**src/rtl/cache_refill_ctrl.sv**
```systemverilog
// cache_refill_ctrl: refills one direct-mapped cache block from word-wide memory.
// It fetches WORDS beats over a req/ack handshake, assembles them into a cache
// line, and presents the line with a one-cycle line_valid pulse.
// Optional build macro: CRITICAL_WORD_FIRST_EN. It fetches the missed word first,
// wraps within the block, and pulses crit_valid/crit_data after the first beat.
//
// state | meaning
// IDLE  | waiting for miss_req; base/offset latched on the strobe
// FETCH | one word per acked beat, mem_req held until the last ack
// DONE  | line_valid pulse with line_data/line_addr, then back to IDLE
module cache_refill_ctrl #(
    parameter int ADDR_W = 10,
    parameter int DATA_W = 32,
    parameter int WORDS  = 4
) (
    input  logic                      clk,
    input  logic                      reset,
    input  logic                      miss_req,
    input  logic [ADDR_W-1:0]         miss_addr,
    output logic                      busy,
    output logic                      mem_req,
    output logic [ADDR_W-1:0]         mem_addr,
    input  logic [DATA_W-1:0]         mem_rdata,
    input  logic                      mem_ack,
    output logic [WORDS*DATA_W-1:0]   line_data,
    output logic [ADDR_W-1:0]         line_addr,
    output logic                      line_valid,
    output logic                      crit_valid,
    output logic [DATA_W-1:0]         crit_data
);

    localparam int OFF_W = $clog2(WORDS);

    typedef enum logic [1:0] {S_IDLE, S_FETCH, S_DONE} state_t;

    state_t                   state_q, state_d;
    logic [OFF_W-1:0]         cnt_q, cnt_d;
    logic [OFF_W-1:0]         idx;
    logic [ADDR_W-OFF_W-1:0]  base_q;
    logic [WORDS*DATA_W-1:0]  line_data_q;
    logic [ADDR_W-1:0]        line_addr_q;
    logic                     beat;
    logic                     last_beat;

    // Next-state and handshake outputs; mem_req derives from state so reset drops it at once.
    always_comb begin
        state_d    = state_q;
        cnt_d      = cnt_q;
        busy       = 1'b0;
        mem_req    = 1'b0;
        line_valid = 1'b0;
        beat       = 1'b0;
        last_beat  = 1'b0;
        unique case (state_q)
            S_IDLE: begin
                cnt_d = '0;
                if (miss_req) state_d = S_FETCH;
            end
            S_FETCH: begin
                busy    = 1'b1;
                mem_req = 1'b1;
                if (mem_ack) begin
                    beat  = 1'b1;
                    cnt_d = cnt_q + 1'b1;
                    if (cnt_q == OFF_W'(WORDS - 1)) begin
                        last_beat = 1'b1;
                        state_d   = S_DONE;
                    end
                end
            end
            S_DONE: begin
                busy       = 1'b1;
                line_valid = 1'b1;
                state_d    = S_IDLE;
            end
            default: state_d = S_IDLE;
        endcase
    end

    // State and beat counter registers.
    always_ff @(posedge clk or posedge reset) begin
        if (reset) begin
            state_q <= S_IDLE;
            cnt_q   <= '0;
        end else begin
            state_q <= state_d;
            cnt_q   <= cnt_d;
        end
    end

    // Block base latch and line assembly; slots persist across refills.
    always_ff @(posedge clk or posedge reset) begin
        if (reset) begin
            base_q      <= '0;
            line_data_q <= '0;
            line_addr_q <= '0;
        end else begin
            if (state_q == S_IDLE && miss_req) base_q <= miss_addr[ADDR_W-1:OFF_W];
            if (beat) line_data_q[idx*DATA_W +: DATA_W] <= mem_rdata;
            if (last_beat) line_addr_q <= {base_q, {OFF_W{1'b0}}};
        end
    end

    assign mem_addr  = mem_req ? {base_q, idx} : '0;
    assign line_data = line_data_q;
    assign line_addr = line_addr_q;

`ifdef CRITICAL_WORD_FIRST_EN
    logic [OFF_W-1:0]  off_q;
    logic              crit_valid_q;
    logic [DATA_W-1:0] crit_data_q;

    // Offset arithmetic is OFF_W bits wide, so the fetch wraps inside the block.
    assign idx = off_q + cnt_q;

    // Missed-word offset latch and critical-word pulse after the first accepted beat.
    always_ff @(posedge clk or posedge reset) begin
        if (reset) begin
            off_q        <= '0;
            crit_valid_q <= 1'b0;
            crit_data_q  <= '0;
        end else begin
            if (state_q == S_IDLE && miss_req) off_q <= miss_addr[OFF_W-1:0];
            crit_valid_q <= beat && (cnt_q == '0);
            if (beat && (cnt_q == '0)) crit_data_q <= mem_rdata;
        end
    end

    assign crit_valid = crit_valid_q;
    assign crit_data  = crit_data_q;
`else
    logic unused_off;

    assign idx        = cnt_q;
    assign unused_off = ^miss_addr[OFF_W-1:0];
    assign crit_valid = 1'b0;
    assign crit_data  = '0;
`endif

endmodule

```
**config.mk**
```make
export PLATFORM = asap7
export DESIGN_NAME = cache_refill_ctrl
export DESIGN_NICKNAME = d
export VERILOG_FILES = /design/src/rtl/cache_refill_ctrl.sv
export SDC_FILE = /design/constraint.sdc
export NUM_CORES = 1
export LEC_CHECK = 0
export CAP_MARGIN = 10
export CORE_MARGIN = 1.2
export CORE_UTILIZATION = 49
export CORNER = BC
export CTS_CLUSTER_SIZE = 16
export DETAILED_ROUTE_END_ITERATION = 8
export DONT_BUFFER_PORTS = 1
export PLACE_DENSITY = 0.66
export SLEW_MARGIN = 20
export SYNTH_ARGS = -nofsm -noshare
export SYNTH_HDL_FRONTEND = slang
export SYNTH_SLANG_ARGS = --single-unit
export TNS_END_PERCENT = 20
```
**constraint.sdc**
```tcl
# times in ps, capacitances in fF
create_clock -name clk -period 490 [get_ports clk]
set_input_delay 147 -clock clk [delete_from_list [all_inputs] [get_ports clk]]
set_output_delay 147 -clock clk [all_outputs]
set_load 2 [all_outputs]
```
==> out/metrics.csv, run 1 <==
stage;metric;value;unit
placement;Port Buffers;0;
sta;final setup violation count;0;
clock_tree;clock sink count;148;
global_route;busiest grt layer;M2;
sta;Slew headroom;36.3;%
setup_path;flop2flop setup slack;244;ps
routing;Starting DRT DRC Count;130;
cells_and_area;synthesis-to-layout area growth;12.6;%
clock_tree;Longest Clk Path Bufs;2;
setup_path;WP depth;3;
placement;detailed placer's ending HPWL;1.43;mm
worst_hold_path;worst hold start;line_data[14]$_DFFE_PP0P_;
yosys;asr flop ratio synth;100;%
global_route;largest net degree at the start of global routing;73;
yosys;Mean Syn Cell Area;0.143;um2
routing;Vias/cell;6.37;
cells_and_area;Layout Cell Area excl Fill;109;um2
sta;unrepaired setup endpoints after global routing;no;
clock_tree;CTS tree;built;
setup_path;Crit Path Max Fanout;10;
yosys;register area share after synthesis;58.0;%
run;Max Cap Viol;0;
floorplan;die span in y;16.4;um
setup_path;CP Capture Type;output pin;
clock_tree;cts hold-fix bufs;0;
global_route;grt M2 use;19.2;%
setup_path;R2R cell count;5;
yosys;mapped cell area;96.7;um2
sta;fin crit period;384;ps
yosys;Yosys warning count;1;
placement;placed inst area;103;um2
global_route;M4 Track Usage GR;4.78;%
clock_tree;Post CTS Setup Buffer Count;0;
setup_path;crit path max-delay cell type;DFFASRHQNx1;
cells_and_area;Util after Layout;56.5;%
sta;final hold vios;0;
clock_tree;number of CTS-inserted buffers;17;
worst_hold_path;Hold Crit Class;reg2reg;
clock_tree;Skew-Pair Late Insertion Delay;62;ps
setup_path;critical-path cell list;NAND2x1 > INVx1 > OR2x2;
pwr;total design power;2.23;mW
clock_tree;CTS H-tree depth;4;
cells_and_area;share of cells above drive strength 1;15.5;%
setup_path;max incr delay on CP;68;ps
clock_tree;Reg clk slew, reported paths;12;ps
setup_path;crit start category;flip-flop;
sta;setup TNS;0;ps
floorplan;Site Rows;51;
cells_and_area;diode count;0;
sta;fin crit share;78.4;%
sta;Worst Tran Pin Value;204;ps
setup_path;required time of the critical path;343;ps
global_route;first-pass GRT wire length;3.04;mm
routing;DRT Pass-1 Iters;4;
yosys;Most used DFF post-synth;DFFASRHQNx1;
yosys;cell type with the largest total area after synthesis;DFFASRHQNx1;
yosys;top post-synthesis cells by area;DFFASRHQNx1, NOR2x1, AO21x1;
yosys;Netlist cell types;24;
routing;Vias;5923;
pwr;leakage dissipation;44.4;nW
global_route;Total GRT Usage;8.97;%
sta;worst-case clock skew;3.54;ps
setup_path;R2R Path Start;state_q[0]$_DFFE_PP0P_;
placement;final RePlAce weighted congestion;0.555;
cells_and_area;fillers;1064;
cells_and_area;area of the multi-input gates;28.9;um2
cells_and_area;most frequent cells in the layout;DFFASRHQNx1, TIEHIx1, INVx1;
pwr;worst vdd ir;4.53;mV
global_route;global route overflow;0;
setup_path;R2R Path End;line_data[12]$_DFFE_PP0P_;
yosys;post-synth top area share;58.0;%
cells_and_area;fin nets;861;
sta;Fmax;2.60;GHz
floorplan;Die ar.;270;um2
routing;# DRC;0;
pwr;pwr dens;20500;nW/um2
floorplan;core area;193;um2
clock_tree;Post-CTS Resized;0;
floorplan;num ports;230;
worst_hold_path;WHS Endpoint;line_data[14]$_DFFE_PP0P_;
setup_path;Worst Setup Path Type;reg2out;
outcome;status;finished clean;
global_route;vias in the first global route;5631;
routing;WL final;1.98;mm
clock_tree;CTS root buffer;BUFx4;
yosys;Mapped Cells;676;
routing;DR WL/cell;2.13;um
sta;pins over their slew limit;0;
floorplan;Die Wd;16.4;um
routing;Detail Route Antenna Nets;0;
floorplan;Initial Util;50.2;%
global_route;M3 Usage GRT;17.5;%
setup_path;critical path's top delay family;simple AND/OR/NAND/NOR gates;
setup_path;CP Data Arrival Time;237;ps
setup_path;sum of buffers and inverters on the critical path;1;
worst_hold_path;hold path cells;2;
yosys;FF+latch count, synth;148;
cells_and_area;FF/Latch Area;56.1;um2
-- Yosys cell counts, drive strengths merged (2+ instances only) --
library cell and count:
AND2 32, DFFASRHQN 148, BUF 67, AND5 3, AO21 131, INV 145, NAND2 18, AND3 3
OA21 17, NOR2 104, OR2 2
-- worst reg2reg max path: cells and delay by family, from the launching register on --
family                 cells  stage delay (ps)
DFF                        1               51
AOI/OAI and AO/OA          1               17
and+or+nand+nor            2               93
buffers and inverters      2               79
-- flip-flops by register name, indices dropped and copies added (netlist names) --
register	flops
base_q	8
line_addr	8
state_q	2
cnt_q	2
line_data	128
-- how the worst max path moves through the flow --
stage                                  endpoint  slack (ps)                    from
after floorplan           base_q[0]$_DFFE_PP0P_          66                   reset
final                                      busy         106  state_q[1]$_DFFE_PP0P_
after global placement                     busy         173  state_q[1]$_DFFE_PP0P_
after detailed placement                   busy         169  state_q[1]$_DFFE_PP0P_
after CTS                                  busy         102  state_q[1]$_DFFE_PP0P_
after global routing                       busy          96  state_q[1]$_DFFE_PP0P_
-- layout make-up --
class	count	share of cell area, %
tie cells	183	7.36
inverters	145	5.91
clock buffers	21	3.85
clock inverters	11	1.38
flip-flops and latches	148	51.6
well taps	102	2.73
repair buffers	6	0.697
multi-input cells	314	26.5
-- per-layer routing --
| metal | wire length [um] | up-vias |
|---|---|---|
| M5 | 115 | 0 |
| M7 | 0 | - |
| M1 | - | 2087 |
| M6 | 0 | 0 |
| M3 | 918 | 471 |
| M2 | 651 | 3232 |
| M4 | 295 | 133 |
-- per-stage QoR --
step                setup WS [ps]  cells  hold slack [ps]
floorplan                    66.0    857             50.8
global placement              173    898             53.0
detailed placement            169    898             52.8
CTS                           102    930             53.3
global route                 95.8    930             54.9
finish                        106    930             53.4
-- where the power goes --
part / switching, mW / total [mW] / internal (mW)
Combinational: 0.484 / 0.827 / 0.344
Clock: 0.195 / 0.450 / 0.254
Sequential: 0.158 / 0.949 / 0.791
Total: 0.837 / 2.23 / 1.39
-- cell families (layout without fill, tap and decap cells) --
family	Yosys count	count (layout)	share of synthesized area, %
AOI/OAI and AO/OA	149	149	14.2
and+or+nand+nor	165	165	15.1
DFF	148	148	58.0
other	2	183	0.0905
buffers and inverters	212	183	12.5
Note: power is estimated with default switching activity, not from simulation.
==> run 2, diff against run 1 <==
Settings changed: PLACE_DENSITY 0.66 to 0.69.
Clock period 490 ps to 320 ps, I/O delays scaled along.
==> run 2 against run 1 <==
Compared with the run above: clock power rose by 45%; clock skew rose by 0.82 ps; total power rose by 52%; count of clock-buffer cells in the layout rose by 3; critical path type unchanged; critical endpoint unchanged.
==> out/metrics.csv, run 2 (same netlist as run 1, synthesis figures left out) <==
stage;metric;value;unit;change
outcome;status;finished clean;;
floorplan;num ports;230;;unchanged
sta;final hold vios;0;;unchanged
pwr;leakage dissipation;45.0;nW;+1.2%
setup_path;crit start category;flip-flop;;
global_route;global route overflow;0;;unchanged
clock_tree;CTS root buffer;BUFx4;;
global_route;vias in the first global route;5806;;+3.1%
worst_hold_path;hold path cells;1;;-1
sta;Worst Tran Pin Value;110;ps;-94.3 ps
pwr;worst vdd ir;7.54;mV;+67%
global_route;M3 Usage GRT;18.0;%;+0.47 points
cells_and_area;Util after Layout;56.6;%;+0.076 points
sta;final hold slack;33.9;ps;-19.6 ps
clock_tree;Reg clk slew, reported paths;14;ps;+2 ps
sta;worst-case clock skew;4.36;ps;+0.823 ps
setup_path;CP Data Arrival Time;214;ps;-23 ps
sta;fin crit period;310;ps;
cells_and_area;Non-Filler Instances;937;;+0.75%
setup_path;crit path to;busy;;
clock_tree;Post-CTS Resized;0;;unchanged
sta;fin crit share;97.0;%;
routing;Vias/cell;6.38;;+0.21%
floorplan;core area;193;um2;unchanged
global_route;first-pass GRT wire length;3.07;mm;+0.69%
setup_path;WP depth;4;;+1
placement;detailed placer's ending HPWL;1.46;mm;+2.5%
cells_and_area;max FFs per register;128;;unchanged
routing;DRT Pass-1 Iters;3;;-1
global_route;largest net degree at the start of global routing;50;;-32%
cells_and_area;share of cells above drive strength 1;16.2;%;+0.71 points
placement;Port Buffers;0;;unchanged
floorplan;Die ar.;270;um2;unchanged
cells_and_area;diode count;0;;unchanged
setup_path;CP Capture Type;output pin;;
setup_path;crit path max-delay cell type;DFFASRHQNx1;;
routing;Vias;5980;;+0.96%
clock_tree;CTS H-tree depth;4;;unchanged
worst_hold_path;Hold Crit Class;in2reg;;
global_route;grt M2 use;18.4;%;-0.79 points
floorplan;Initial Util;50.2;%;unchanged
clock_tree;Post CTS Setup Buffer Count;0;;unchanged
routing;DR WL/cell;2.14;um;+0.31%
setup_path;Worst Setup Path Type;reg2out;;
setup_path;R2R Path End;line_data[118]$_DFFE_PP0P_;;
pwr;switch share;37.0;%;-0.63 points
cells_and_area;synthesis-to-layout area growth;12.7;%;
run;Max Cap Viol;0;;unchanged
routing;Detail Route Antenna Nets;0;;unchanged
clock_tree;number of CTS-inserted buffers;17;;unchanged
setup_path;CP Launch Point;state_q[1]$_DFFE_PP0P_;;
pwr;combinational power share;37.9;%;+0.7 points
setup_path;sum of buffers and inverters on the critical path;2;;+1
global_route;busiest grt layer;M2;;
pwr;Internal;2.14;mW;+54%
placement;final RePlAce weighted congestion;0.574;;+3.5%
routing;WL final;2.00;mm;+1.1%
setup_path;flop2flop setup slack;90;ps;-155 ps
placement;Placed Cells;906;;+0.89%
clock_tree;clock sink count;148;;unchanged
cells_and_area;fin nets;869;;+0.93%
setup_path;R2R cell count;5;;unchanged
cells_and_area;most frequent cells in the layout;DFFASRHQNx1, TIEHIx1, INVx1;;
floorplan;Site Rows;51;;unchanged
global_route;Total GRT Usage;8.97;%;about the same
floorplan;die span in y;16.4;um;unchanged
setup_path;R2R Path Start;state_q[1]$_DFFE_PP0P_;;
sta;final setup violation count;0;;unchanged
sta;setup TNS;0;ps;unchanged
floorplan;Die Wd;16.4;um;unchanged
routing;# DRC;0;;unchanged
sta;unrepaired setup endpoints after global routing;no;;
pwr;Clock power frac;19.3;%;-0.9 points
pwr;pwr dens;31100;nW/um2;+52%
setup_path;critical path's top delay family;flip-flops;;
setup_path;required time of the critical path;224;ps;-119 ps
routing;Starting DRT DRC Count;184;;+42%
setup_path;Crit Path Max Fanout;10;;unchanged
clock_tree;cts hold-fix bufs;0;;unchanged
clock_tree;Skew-Pair Late Insertion Delay;62;ps;about the same
cells_and_area;fillers;1022;;-3.9%
sta;Slew headroom;65.8;%;+29 points
clock_tree;Longest Clk Path Bufs;2;;unchanged
pwr;net switching power;1.25;mW;+50%
pwr;total design power;3.39;mW;+52%
sta;pins over their slew limit;0;;unchanged
pwr;Seq pwr share;42.8;%;+0.2 points
clock_tree;CTS tree;built;;
sta;Fmax;3.22;GHz;
setup_path;max incr delay on CP;69;ps;about the same
global_route;M4 Track Usage GR;4.63;%;-0.15 points
setup_path;critical-path cell list;NAND2x1 > BUFx3 > INVx1 > OR2x2;;
[run 2: power groups by stage]
stage,clock [mW],sequential [mW],combinational (mW)
after global routing,0.683,1.47,1.35
final,0.653,1.45,1.28
after global placement,0,1.46,1.28
after floorplan,0,1.44,1.18
after detailed placement,0,1.46,1.29
after CTS,0.662,1.45,1.30
[run 2: stage by stage]
step / area, um2 / setup slack, ps
floorplan: 105 / 81.4
global placement: 104 / 73.0
detailed placement: 104 / 71.8
CTS: 109 / 8.08
global route: 109 / 2.13
finish: 109 / 9.55
[run 2: worst min path at each step]
| stage | start | end |
|---|---|---|
| finish | mem_rdata[4] | line_data[4]$_DFFE_PP0P_ |
| global route | mem_rdata[4] | line_data[4]$_DFFE_PP0P_ |
| CTS | mem_rdata[4] | line_data[36]$_DFFE_PP0P_ |
| detailed placement | line_data[48]$_DFFE_PP0P_ | line_data[48]$_DFFE_PP0P_ |
| global placement | line_data[49]$_DFFE_PP0P_ | line_data[49]$_DFFE_PP0P_ |
| floorplan | line_data[0]$_DFFE_PP0P_ | line_data[0]$_DFFE_PP0P_ |
[run 2: worst register-to-register path: stages, from the launching register on]
cell and delay (ps):
DFFASRHQNx1 69, INVx2 16, OR5x2 39, INVx3 43, AND2x2 36, AO21x2 12
[run 2: area by class of cell]
class | instances | area (um2) | area share [%]
Timing Repair Buffer | 14 | 1.63 | 1.50
Tap cell | 102 | 2.97 | 2.73
Multi-Input combinational cell | 314 | 28.9 | 26.5
Inverter | 145 | 6.43 | 5.90
Clock inverter | 7 | 0.554 | 0.508
Sequential cell | 148 | 56.1 | 51.5
Tie cell | 183 | 8.00 | 7.35
Clock buffer | 24 | 4.40 | 4.04
[run 2: per-layer routing]
metal	vias to the layer above	routed length, um
M1	2102	-
M2	3253	635
M3	477	943
M4	148	295
M5	0	128
M6	0	0
M7	-	0
